File: src/rtl/vga_timing_gen.sv
// Parametrised VGA sync generator with an internal pixel-clock-enable divider.
// Ports:
//   clk_i          system clock
//   reset_i        synchronous active-high reset
//   enable_i       run enable; low freezes all counters
//   pixel_tick_o   one-clk pixel enable, once per CLK_DIV clocks
//   hsync_o        horizontal sync, active level H_POL
//   vsync_o        vertical sync, active level V_POL
//   video_on_o     high inside the visible area
//   pixel_x_o      horizontal position (XW bits)
//   pixel_y_o      vertical position (YW bits)
//   line_start_o   one-clk pulse after h wraps to 0
//   frame_start_o  one-clk pulse after h and v both wrap to 0
//   frame_cnt_o    8-bit frame counter, only with VGA_FRAME_COUNTER_EN defined
// All outputs are registered and decoded from next-state counts, so the
// sync/video/strobe outputs line up with pixel_x_o/pixel_y_o.
module vga_timing_gen #(
  parameter int H_ACTIVE = 640,
  parameter int H_FP     = 16,
  parameter int H_SYNC   = 96,
  parameter int H_BP     = 48,
  parameter int V_ACTIVE = 480,
  parameter int V_FP     = 10,
  parameter int V_SYNC   = 2,
  parameter int V_BP     = 33,
  parameter int H_POL    = 0,
  parameter int V_POL    = 0,
  parameter int CLK_DIV  = 4,
  parameter int XW       = 10,
  parameter int YW       = 10
) (
  input  logic          clk_i,
  input  logic          reset_i,
  input  logic          enable_i,
  output logic          pixel_tick_o,
  output logic          hsync_o,
  output logic          vsync_o,
  output logic          video_on_o,
  output logic [XW-1:0] pixel_x_o,
  output logic [YW-1:0] pixel_y_o,
  output logic          line_start_o,
  output logic          frame_start_o
`ifdef VGA_FRAME_COUNTER_EN
  ,
  output logic [7:0]    frame_cnt_o
`endif
);

  localparam int H_TOTAL = H_ACTIVE + H_FP + H_SYNC + H_BP;
  localparam int V_TOTAL = V_ACTIVE + V_FP + V_SYNC + V_BP;
  localparam int DW = (CLK_DIV > 1) ? $clog2(CLK_DIV) : 1;

  localparam logic [DW-1:0] DIV_LAST = DW'(CLK_DIV - 1);

  localparam logic [XW-1:0] H_LAST = XW'(H_TOTAL - 1);
  localparam logic [XW-1:0] H_ACT  = XW'(H_ACTIVE);
  localparam logic [XW-1:0] HS_BEG = XW'(H_ACTIVE + H_FP);
  localparam logic [XW-1:0] HS_END = XW'(H_ACTIVE + H_FP + H_SYNC);

  localparam logic [YW-1:0] V_LAST = YW'(V_TOTAL - 1);
  localparam logic [YW-1:0] V_ACT  = YW'(V_ACTIVE);
  localparam logic [YW-1:0] VS_BEG = YW'(V_ACTIVE + V_FP);
  localparam logic [YW-1:0] VS_END = YW'(V_ACTIVE + V_FP + V_SYNC);

  localparam logic HS_ON = (H_POL != 0);
  localparam logic VS_ON = (V_POL != 0);

  if (CLK_DIV < 1) begin : g_bad_div
    $error("vga_timing_gen: CLK_DIV must be >= 1");
  end
  if (H_FP < 1 || H_SYNC < 1 || H_BP < 1) begin : g_bad_h
    $error("vga_timing_gen: horizontal porch/sync widths must be >= 1");
  end
  if (V_FP < 1 || V_SYNC < 1 || V_BP < 1) begin : g_bad_v
    $error("vga_timing_gen: vertical porch/sync widths must be >= 1");
  end
  if (H_TOTAL - 1 >= (1 << XW)) begin : g_bad_xw
    $error("vga_timing_gen: XW too narrow for H_TOTAL-1");
  end
  if (V_TOTAL - 1 >= (1 << YW)) begin : g_bad_yw
    $error("vga_timing_gen: YW too narrow for V_TOTAL-1");
  end

  logic [DW-1:0] div_q, div_d;
  // wrap_q remembers that the divider sits on its last count. It survives a
  // disable window so the pending pixel advance is not lost on re-enable.
  logic          wrap_q, wrap_d;
  logic [XW-1:0] h_q, h_d;
  logic [YW-1:0] v_q, v_d;
  logic          tick_q, tick_d;
  logic          hs_q, hs_d;
  logic          vs_q, vs_d;
  logic          von_q, von_d;
  logic          ls_q, ls_d;
  logic          fs_q, fs_d;
  logic          adv;

  always_comb begin
    div_d  = div_q;
    wrap_d = wrap_q;
    h_d    = h_q;
    v_d    = v_q;
    adv    = 1'b0;
    if (enable_i) begin
      adv    = wrap_q;
      div_d  = (div_q == DIV_LAST) ? '0 : div_q + 1'b1;
      wrap_d = (div_d == DIV_LAST);
      if (adv) begin
        if (h_q == H_LAST) begin
          h_d = '0;
          v_d = (v_q == V_LAST) ? '0 : v_q + 1'b1;
        end else begin
          h_d = h_q + 1'b1;
        end
      end
    end
  end

  always_comb begin
    tick_d = enable_i & wrap_d;
    hs_d   = hs_q;
    vs_d   = vs_q;
    if (enable_i) begin
      hs_d = (h_d >= HS_BEG && h_d < HS_END) ? HS_ON : ~HS_ON;
      vs_d = (v_d >= VS_BEG && v_d < VS_END) ? VS_ON : ~VS_ON;
    end
    von_d = enable_i & (h_d < H_ACT) & (v_d < V_ACT);
    ls_d  = adv & (h_d == '0);
    fs_d  = ls_d & (v_d == '0);
  end

  always_ff @(posedge clk_i) begin
    if (reset_i) begin
      div_q  <= '0;
      wrap_q <= 1'b0;
      h_q    <= '0;
      v_q    <= '0;
      tick_q <= 1'b0;
      hs_q   <= ~HS_ON;
      vs_q   <= ~VS_ON;
      von_q  <= 1'b0;
      ls_q   <= 1'b0;
      fs_q   <= 1'b0;
    end else begin
      div_q  <= div_d;
      wrap_q <= wrap_d;
      h_q    <= h_d;
      v_q    <= v_d;
      tick_q <= tick_d;
      hs_q   <= hs_d;
      vs_q   <= vs_d;
      von_q  <= von_d;
      ls_q   <= ls_d;
      fs_q   <= fs_d;
    end
  end

  assign pixel_tick_o  = tick_q;
  assign hsync_o       = hs_q;
  assign vsync_o       = vs_q;
  assign video_on_o    = von_q;
  assign pixel_x_o     = h_q;
  assign pixel_y_o     = v_q;
  assign line_start_o  = ls_q;
  assign frame_start_o = fs_q;

`ifdef VGA_FRAME_COUNTER_EN
  logic [7:0] fcnt_q, fcnt_d;

  always_comb begin
    fcnt_d = fcnt_q;
    if (fs_d) begin
      fcnt_d = fcnt_q + 8'd1;
    end
  end

  always_ff @(posedge clk_i) begin
    if (reset_i) begin
      fcnt_q <= '0;
    end else begin
      fcnt_q <= fcnt_d;
    end
  end

  assign frame_cnt_o = fcnt_q;
`endif

endmodule

File: config.mk
export PLATFORM = asap7
export DESIGN_NAME = vga_timing_gen
export DESIGN_NICKNAME = d
export VERILOG_FILES = /design/src/rtl/vga_timing_gen.sv
export SDC_FILE = /design/constraint.sdc
export NUM_CORES = 1
export LEC_CHECK = 0
export CAP_MARGIN = 20
export CORE_UTILIZATION = 57
export CORNER = WC
export CTS_BUF_LIST = BUFx16f_ASAP7_75t_R
export CTS_CLUSTER_DIAMETER = 10
export DETAILED_ROUTE_END_ITERATION = 10
export DONT_BUFFER_PORTS = 1
export GPL_TIMING_DRIVEN = 0
export PLACE_DENSITY_LB_ADDON = 0.12
export SYNTH_ARGS = -nofsm -noshare
export SYNTH_HDL_FRONTEND = slang
export SYNTH_SLANG_ARGS = --single-unit
File: constraint.sdc
# times in ps, capacitances in fF
create_clock -name clk_i -period 600 [get_ports clk_i]
set_input_delay 90 -clock clk_i [delete_from_list [all_inputs] [get_ports clk_i]]
set_output_delay 90 -clock clk_i [all_outputs]
set_load 10 [all_outputs]
==> summary.md, run 1 <==
| Metric | Value |
|---|---|
| Status | `complete, no violations` |
| Combinational fraction of design power | `3.6%` |
| Seq pwr share | `a little over 40%` |
| Max VDD drop | `about 2.0 mV` |
| Clock sink total | `29` |
| M2 Track Usage GR | `between 10% and 20%` |
| Clock latency on the worst-skew pair | `between 50 and 60 ps` |
| Final Wtd Congestion | `~0.5` |
| Chip Width | `slightly above 8 um` |
| Layout area overhead | `13.8%` |
| Final Power | `116 uW` |
| Tcrit/Tclk final | `92.8%` |
| Critical Path Slowest Stage Cell | `INVx1` |
| Htree depth | `2` |
| Drt initial violations | `12` |
| Yosys warning total | `1` |
| Slowest stage delay, CP | `slightly above 100 ps` |
| Synthesized Nets | `178` |
| # setup viols final | `0` |
| Ant. Diodes | `0` |
| Critical Path Start Type | `flop` |
| Cts bufs inserted | `5` |
| Worst Clk Skew | `between 3 and 4 ps` |
| Hold buffers post-CTS | `0` |
| RSZ-0062 raised after global routing | `no` |
| NetSw | `roughly 22 uW` |
| Die area | `between 60 and 70 um2` |
| Number of global-route vias before repair | `around 1.4k` |
| Distinct cells, synth | `32` |
| P_leak | `between 300 and 400 nW` |
| Post-DP HPWL | `about 320 um` |
| CTS tree | `built` |
| Worst-path cell chain | `INVx1 -> AND5x1 -> AND5x1 -> AO221x1 -> OA21x2 -> AND3x1 -> AND3x1` |
| Clock power frac | `56.0%` |
| Worst EP required | `between 600 and 700 ps` |
| Core area | `36.6 um2` |
| DRC Markers | `0` |
| Int Pwr | `93.2 uW` |
| Synthesized area per cell | `0.126 um2` |
| Nets | `185` |
| Worst-Margin Slew | `~200 ps` |
| Clock slew at reported path FFs | `around 13 ps` |
| Top cell family by delay on the critical path | `simple AND/OR/NAND/NOR gates` |
| M4 Use GR | `under 10%` |
| Clock buffer depth | `2` |
| Clock root buffer | `BUFx16f` |
| GR peak layer | `M3` |
| Setup Crit Path Kind | `flop to flop` |
| Final slew viol count | `0` |
| Gr ovfl total | `0` |
| Initial Utilization | `about three fifths` |
| Global-route usage over all layers | `7.97%` |
| Register area share after synthesis | `38.4%` |
| Drt via density | `6.72` |
| Max frequency | `between 1500 and 2000 MHz` |
| CP arrival | `around 590 ps` |
| First-pass GRT wire length | `about 670 um` |
| PwrDens | `4620 nW/um2` |
| Filler cell count | `between 200 and 250` |
| Number of max-cap violations | `0` |
| Routed WL | `a little over 400 um` |
| Largest net degree at the start of global routing | `11` |
| Max-slew headroom | `38.4%` |
| Critical Path End Type | `flop` |
| Post-Syn Instances | `175` |
| Fraction of layout cells with a size suffix above 1 | `approximately 29%` |
| Seq cells post-synth | `29` |
| Minimum clock period | `~560 ps` |
| # port buffers | `0` |
| Post-Route Setup TNS | `0 ps` |
| Fin Hold WS | `~64 ps` |
| Final Hold Viols | `0` |
| Chip height | `~8.2 um` |
| Rows | `22` |
| Mapped Area | `~22 um2` |
| Critical-path maximum fanout | `5` |
| Vias | `roughly 1.5k` |
| WP buf/inv | `1` |
| M3 Usage GRT | `between 15 and 20%` |
| Final ANT Viol Nets | `0` |
| Router iterations before antenna repair | `2` |
| Min-Delay Path Class | `input pin to flop` |
| Drt wl/cell | `around 1.8 um` |
| Switching part of the total | `19.2%` |
| IO Pins | `29` |
repair_timing:
item                       4_1_cts  5_1_grt
resized for setup                0        3
setup endpoints to repair        0        1
setup buffers                    0        0
layer usage:
layer / routed length (um) / share of wire, % / vias up
M6: 0 / 0 / 0
M5: 15 / 3.6 / 0
M7: 0 / 0 / -
M3: 201 / 49 / 88
M2: 156 / 38 / 820
M1: - / - / 592
M4: 38 / 9.2 / 19
worst reg2reg max path: cells and delay by family, from the launching register on:
family,cells,stage delay (ps)
DFF,1,99
buffers and inverters,1,101
and+or+nand+nor,4,249
AOI/OAI and AO/OA,2,88
through the flow:
step / setup WS (ps) / cell area (um2) / utilization (%) / std cells
after floorplan: 40.9 / 22.0 / - / 175
after global placement: 7.92 / 23.3 / 63.8 / 219
after detailed placement: 4.33 / 23.3 / 63.8 / 219
after CTS: 7.79 / 25.0 / 68.4 / 226
after global routing: 30.6 / 25.1 / 68.5 / 226
final: 43.4 / 25.1 / 68.5 / 226
final cells by class:
type | count | area, um2 | area share, %
multi-input cells | 109 | 11.4 | 45.5
flip-flops and latches | 29 | 8.46 | 33.7
clock buffers | 5 | 1.60 | 6.40
inverters | 32 | 1.57 | 6.28
well taps | 44 | 1.28 | 5.12
plain buffers | 5 | 0.627 | 2.50
clock inverters | 2 | 0.102 | 0.407
sequential cells by signal (all words and copies together), names as in the netlist:
name and count:
line_start_o 1, vsync_o 1, wrap_q 1, pixel_x_o 10
pixel_tick_o 1, hsync_o 1, frame_start_o 1, div_q 2
video_on_o 1, pixel_y_o 10
power groups by stage:
stage	registers (mW)	logic, mW	clock network [mW]
2_1_floorplan	0.0477	0.00386	0
3_3_place_gp	0.0478	0.00419	0
3_5_place_dp	0.0478	0.00421	0
4_1_cts	0.0468	0.00422	0.0650
5_1_grt	0.0468	0.00439	0.0662
6_report	0.0468	0.00420	0.0648
cells in the final DEF, fill, tap and decap left out, types with 4 or more instances in the layout:
cell type	Yosys	layout
DFFHQNx1	29	29
INVx1	29	27
OAI21x1	4	4
XNOR2x2	10	10
NOR2x1	16	16
OR3x1	7	7
AND3x1	13	13
AND2x2	8	8
INVx2	2	6
NAND2x1	10	10
OA21x2	5	5
AND5x1	5	5
BUFx16f	0	5
cell families (layout without fill, tap and decap cells):
group / count (synthesis) / count (layout) / synth area share [%]
buffers and inverters: 37 / 44 / 9.79
XOR/XNOR: 11 / 11 / 8.07
flip-flops: 29 / 29 / 38.4
AO/OA/AOI/OAI: 19 / 19 / 9.73
AND/OR/NAND/NOR: 79 / 79 / 34.0
cells in the mapped netlist, drive strengths merged:
master,n,area share (%)
NAND2,10,4.0
OR3,9,3.7
AND3,15,6.1
NOR3,2,1.5
OA211,2,1.1
AO21,3,1.2
OR2,3,1.2
XNOR2,11,8.1
OR5,3,1.6
OR4,4,1.9
AND2,8,3.2
NOR2,16,6.4
OA22,1,0.66
BUF,5,2.8
AND4,4,1.9
OA21,5,2.3
DFFHQN,29,38
OA33,1,0.66
AO221,1,0.66
AND5,5,2.6
AOI21,2,1.1
OAI21,4,2.1
INV,32,6.9
final timing paths:
path / end / from / slack, ps / depth (start not counted)
worst max-delay path: frame_start_o$_SDFF_PP0_ / pixel_y_o[3]$_SDFF_PP0_ / 43 / 7
worst min-delay path: hsync_o$_SDFFE_PP1P_ / reset_i / 64 / 1
worst max register to register: frame_start_o$_SDFF_PP0_ / pixel_y_o[3]$_SDFF_PP0_ / 43 / 7
worst min register to register: div_q[1]$_SDFFE_PP0P_ / div_q[1]$_SDFFE_PP0P_ / 103 / 2
No activity file was read; power rests on OpenSTA's default activity.
==> inputs of run 2 (changes only) <==
MAX_ROUTING_LAYER = M5   (was not set)
RECOVER_POWER = 50   (was not set)
==> run 2 against run 1 <==
- first-iteration DRC count grew 83%
- flip-flop and latch count is the same
- sequential share of layout area grew 0.14 points
- combinational power is essentially flat
- critical endpoint is now hsync_o$_SDFFE_PP1P_
- largest power group unchanged
- highest routed layer unchanged
==> summary.md, run 2 (synthesis gave the netlist of run 1 again) <==
| Metric | Value |
|---|---|
| Status | `complete, no violations` |
| Dpl cells | `219` |
| Post-route cell area | `around 25 um2` |
| Layout area overhead | `13.3%` |
| Util after Layout | `between 60% and 70%` |
| Clock buffer depth | `2` |
| DP Area | `about 23 um2` |
| M2 Wirelength | `156 um` |
| Final ANT Viol Nets | `0` |
| Clock power frac | `56.0%` |
| Die area | `a little under 70 um2` |
| Post-Route Setup TNS | `0 ps` |
| PwrDens | `roughly 4600 nW/um2` |
| Slowest stage delay, CP | `97 ps` |
| Global-route usage over all layers | `10.4%` |
| WL M3 | `~200 um` |
| Top cell by count, worst path | `OR3x1` |
| Number of global-route vias before repair | `between 1k and 1.5k` |
| WP buf/inv | `1` |
| Worst Clk Skew | `between 3 and 4 ps` |
| Multi-input combinational cell area | `roughly 11 um2` |
| P_leak | `roughly 330 nW` |
| Chip Width | `8.22 um` |
| Worst setup margin | `40.5 ps` |
| Clock slew at reported path FFs | `approximately 14 ps` |
| M2 Track Usage GR | `about 16%` |
| WL M4 | `between 30 and 40 um` |
| Combinational fraction of design power | `under 10%` |
| Min-Delay Path Class | `input pin to flop` |
| Register area | `8.46 um2` |
| Htree depth | `2` |
| Int Pwr | `93.2 uW` |
| GR peak layer | `M3` |
| Nets | `~190` |
| Cts bufs inserted | `5` |
| Filler cell count | `203` |
| Clock latency on the worst-skew pair | `about 55 ps` |
| Chip height | `just over 8 um` |
| # resized after CTS | `0` |
| Worst EP required | `645 ps` |
| Max frequency | `between 1500 and 2000 MHz` |
| Max VDD drop | `around 2.0 mV` |
| Minimum clock period | `between 500 and 600 ps` |
| Initial Utilization | `60.2%` |
| Largest net degree at the start of global routing | `11` |
| Clock root buffer | `BUFx16f` |
| RSZ-0062 raised after global routing | `no` |
| Number of max-cap violations | `0` |
| Drt wl/cell | `around 1.8 um` |
| Router iterations before antenna repair | `2` |
| Hold buffers post-CTS | `0` |
| Routed WL | `410 um` |
| Max-slew headroom | `a little under two fifths` |
| Post-DP HPWL | `317 um` |
| Tcrit/Tclk final | `between 90% and 100%` |
| Worst-Margin Slew | `roughly 200 ps` |
| Switching part of the total | `19.2%` |
| First-pass GRT wire length | `roughly 670 um` |
| Vias | `around 1.5k` |
| Critical Path Slowest Stage Cell | `DFFHQNx1` |
| Fraction of layout cells with a size suffix above 1 | `around 28%` |
| Final Wtd Congestion | `0.538` |
| Gr ovfl total | `0` |
| Critical-path maximum fanout | `8` |
| CTS tree | `built` |
| IO Pins | `29` |
| Worst-path cell chain | `OR2x2 -> OR5x1 -> BUFx2 -> OR4x2 -> XNOR2x1 -> OR3x1 -> OR3x1 -> OA33x2` |
| # setup viols final | `0` |
| # port buffers | `0` |
| Setup Crit Path Kind | `flop to flop` |
| Most frequent cells in the layout | `INVx1, DFFHQNx1, NOR2x1` |
| M3 Usage GRT | `~16%` |
| M4 Use GR | `3.50%` |
| Critical Path End Type | `flop` |
| Rows | `22` |
| Clock sink total | `29` |
| NetSw | `roughly 22 uW` |
| Ant. Diodes | `0` |
| Final Hold Viols | `0` |
| Post-Place Setup Slack | `roughly 4.3 ps` |
| Final slew viol count | `0` |
| Drt via density | `~6.8` |
| Non-Filler Instances | `approximately 230` |
| Drt initial violations | `22` |
| CP arrival | `just over 600 ps` |
| Critical Path Start Type | `flop` |
| Top cell family by delay on the critical path | `simple AND/OR/NAND/NOR gates` |
| Seq pwr share | `between 40% and 50%` |
| DRC Markers | `0` |
| Post-CTS setup buffer count | `0` |
| Core area | `36.6 um2` |
[run 2: path summary, 6_finish.rpt]
path / startpoint / end / slack (ps) / cells after the start
worst max-delay path: pixel_x_o[0]$_SDFF_PP0_ / hsync_o$_SDFFE_PP1P_ / 40 / 8
worst min-delay path: reset_i / hsync_o$_SDFFE_PP1P_ / 64 / 1
worst max register to register: pixel_x_o[0]$_SDFF_PP0_ / hsync_o$_SDFFE_PP1P_ / 40 / 8
worst min register to register: div_q[1]$_SDFFE_PP0P_ / div_q[1]$_SDFFE_PP0P_ / 103 / 2
[run 2: power by group through the flow]
stage          logic (mW)  clock network, mW  registers (mW)
5_1_grt           0.00439             0.0662          0.0468
3_5_place_dp      0.00421                  0          0.0478
2_1_floorplan     0.00386                  0          0.0477
4_1_cts           0.00422             0.0650          0.0468
3_3_place_gp      0.00419                  0          0.0478
6_report          0.00420             0.0648          0.0468
[run 2: metrics by stage]
step / hold WS, ps / power (mW)
after global placement: 101 / 0.0519
final: 63.6 / 0.116
after CTS: 62.8 / 0.116
after floorplan: 98.9 / 0.0516
after detailed placement: 103 / 0.0520
after global routing: 63.8 / 0.117
[run 2: per-layer routing]
| metal | part of all wire (%) | vias to the layer above |
|---|---|---|
| M3 | 48 | 94 |
| M7 | 0 | - |
| M2 | 38 | 834 |
| M4 | 9.3 | 18 |
| M6 | 0 | 0 |
| M5 | 4.6 | 0 |
| M1 | - | 592 |
[run 2: area by class of cell]
class | instances | area share (%)
inverters | 32 | 6.19
clock buffers | 5 | 6.43
flip-flops and latches | 29 | 33.9
multi-input cells | 109 | 45.7
clock inverters | 2 | 0.409
well taps | 44 | 5.14
plain buffers | 5 | 2.22
==> inputs of run 3 (changes only) <==
CORE_ASPECT_RATIO = 0.6   (was not set)
==> run 3 against run 2 <==
- clock skew fell by 0.72 ps
- final area down 1.2%
- register-to-register slack hardly changed
- die area rose by 1.2%
- final cell count down 4.4%
- setup slack better by 0.091 ps
- clock power fell by 1%
==> summary.md, run 3 (synthesis gave the netlist of run 1 again) <==
| Metric | Value |
|---|---|
| Fin Hold WS | `~64 ps` |
| # setup viols final | `0` |
| Die area | `roughly 68 um2` |
| Setup Crit Path Kind | `flop to flop` |
| Drt via density | `~7` |
| Gr ovfl total | `0` |
| Final Power | `115 uW` |
| Chip height | `slightly below 7 um` |
| Max VDD drop | `between 1.5 and 2 mV` |
| Clock root buffer | `BUFx16f` |
| Post-DP HPWL | `between 300 and 400 um` |
| Minimum clock period | `~560 ps` |
| Chip Width | `10.0 um` |
| Router iterations before antenna repair | `3` |
| Min-Delay Path Class | `input pin to flop` |
| Initial Utilization | `60.1%` |
| Nets | `roughly 190` |
| Slowest stage delay, CP | `between 90 and 100 ps` |
| IO Pins | `29` |
| Post-Place Setup Slack | `-0.880 ps` |
| Worst-Margin Slew | `~200 ps` |
| Clock latency on the worst-skew pair | `roughly 54 ps` |
| Layout area overhead | `12.0%` |
| Worst EP required | `632 ps` |
| Ant. Diodes | `0` |
| Global-route usage over all layers | `10.9%` |
| Number of global-route vias before repair | `between 1k and 1.5k` |
| Vias | `~1.5k` |
| Rows | `17` |
| CP arrival | `592 ps` |
| Clock slew at reported path FFs | `roughly 13 ps` |
| Htree depth | `2` |
| Critical-path maximum fanout | `5` |
| Max frequency | `approximately 1800 MHz` |
| Status | `complete, no violations` |
| Critical Path End Type | `flop` |
| PwrDens | `~4700 nW/um2` |
| Final Hold Viols | `0` |
| Clock buffer depth | `2` |
| Worst setup margin | `around 41 ps` |
| # resized after CTS | `0` |
| Fraction of layout cells with a size suffix above 1 | `approximately 28%` |
| RSZ-0062 raised after global routing | `no` |
| Util after Layout | `between 60% and 70%` |
| Most frequent cells in the layout | `INVx1, DFFHQNx1, NOR2x1` |
| Final Wtd Congestion | `0.630` |
| First-pass GRT wire length | `about 680 um` |
| Drt wl/cell | `between 1.5 and 2 um` |
| Worst-path cell chain | `INVx1 -> AND5x1 -> AND5x1 -> AO221x1 -> OA21x2 -> AND3x1 -> AND3x1` |
| Clock sink total | `29` |
| Post-CTS setup buffer count | `0` |
| Critical Path Start Type | `flop` |
| Number of max-cap violations | `0` |
| Cts bufs inserted | `5` |
| Tcrit/Tclk final | `a little over 90%` |
| Final slew viol count | `0` |
| CTS tree | `built` |
| Max-slew headroom | `between 30% and 40%` |
| Core area | `around 37 um2` |
| Critical Path Slowest Stage Cell | `DFFHQNx1` |
| Post-Route Setup TNS | `0 ps` |
| Worst Clk Skew | `2.75 ps` |
| # port buffers | `0` |
| Drt initial violations | `32` |
| Hold buffers post-CTS | `0` |
| Final ANT Viol Nets | `0` |
| DRC Markers | `0` |
| P_leak | `roughly 330 nW` |
| Routed WL | `approximately 430 um` |
| Largest net degree at the start of global routing | `11` |
==> run 3: cell counts in the layout (fill, tap and decap cells not counted) <==
No cell type changed its count.
==> run 3: path summary, 6_finish.rpt <==
kind	start	to	slack, ps	cells past startpoint
setup / recovery	pixel_y_o[3]$_SDFF_PP0_	frame_start_o$_SDFF_PP0_	41	7
hold / removal	reset_i	hsync_o$_SDFFE_PP1P_	64	1
setup reg to reg	pixel_y_o[3]$_SDFF_PP0_	frame_start_o$_SDFF_PP0_	41	7
hold reg to reg	div_q[1]$_SDFFE_PP0P_	div_q[1]$_SDFFE_PP0P_	105	2
==> run 3: per-layer routing <==
metal,routed length (um),GRT usage [%],vias to the layer above
M1,-,-,591
M2,184,20.2,793
M3,178,14.5,100
M4,47,3.60,24
M5,19,2.78,0
M6,0,-,0
M7,0,-,-
==> run 3: cell type report <==
type	count	area [um2]
plain buffers	5	0.554
clock buffers	5	1.60
clock inverters	2	0.102
fillers	210	12.0
inverters	32	1.55
multi-input cells	109	11.4
flip-flops and latches	29	8.46
well taps	34	0.991
==> run 3: power breakdown <==
| part | switching (mW) | internal, mW |
|---|---|---|
| registers | 0.000446 | 0.0463 |
| logic | 0.00240 | 0.00165 |
| clock network | 0.0187 | 0.0453 |
==> run 3: per-stage QoR <==
stage / cell area, um2 / instances
2_1_floorplan: 22.0 / 175
3_3_place_gp: 23.0 / 209
3_5_place_dp: 23.0 / 209
4_1_cts: 24.7 / 216
5_1_grt: 24.7 / 216
6_report: 24.7 / 216
==> run 3: worst max-delay path: cells and delay by family, from the launching register on <==
kind / cells / cell delay, ps
flip-flops: 1 / 99
AO/OA/AOI/OAI: 2 / 88
buffers and inverters: 1 / 99
AND/OR/NAND/NOR: 4 / 250
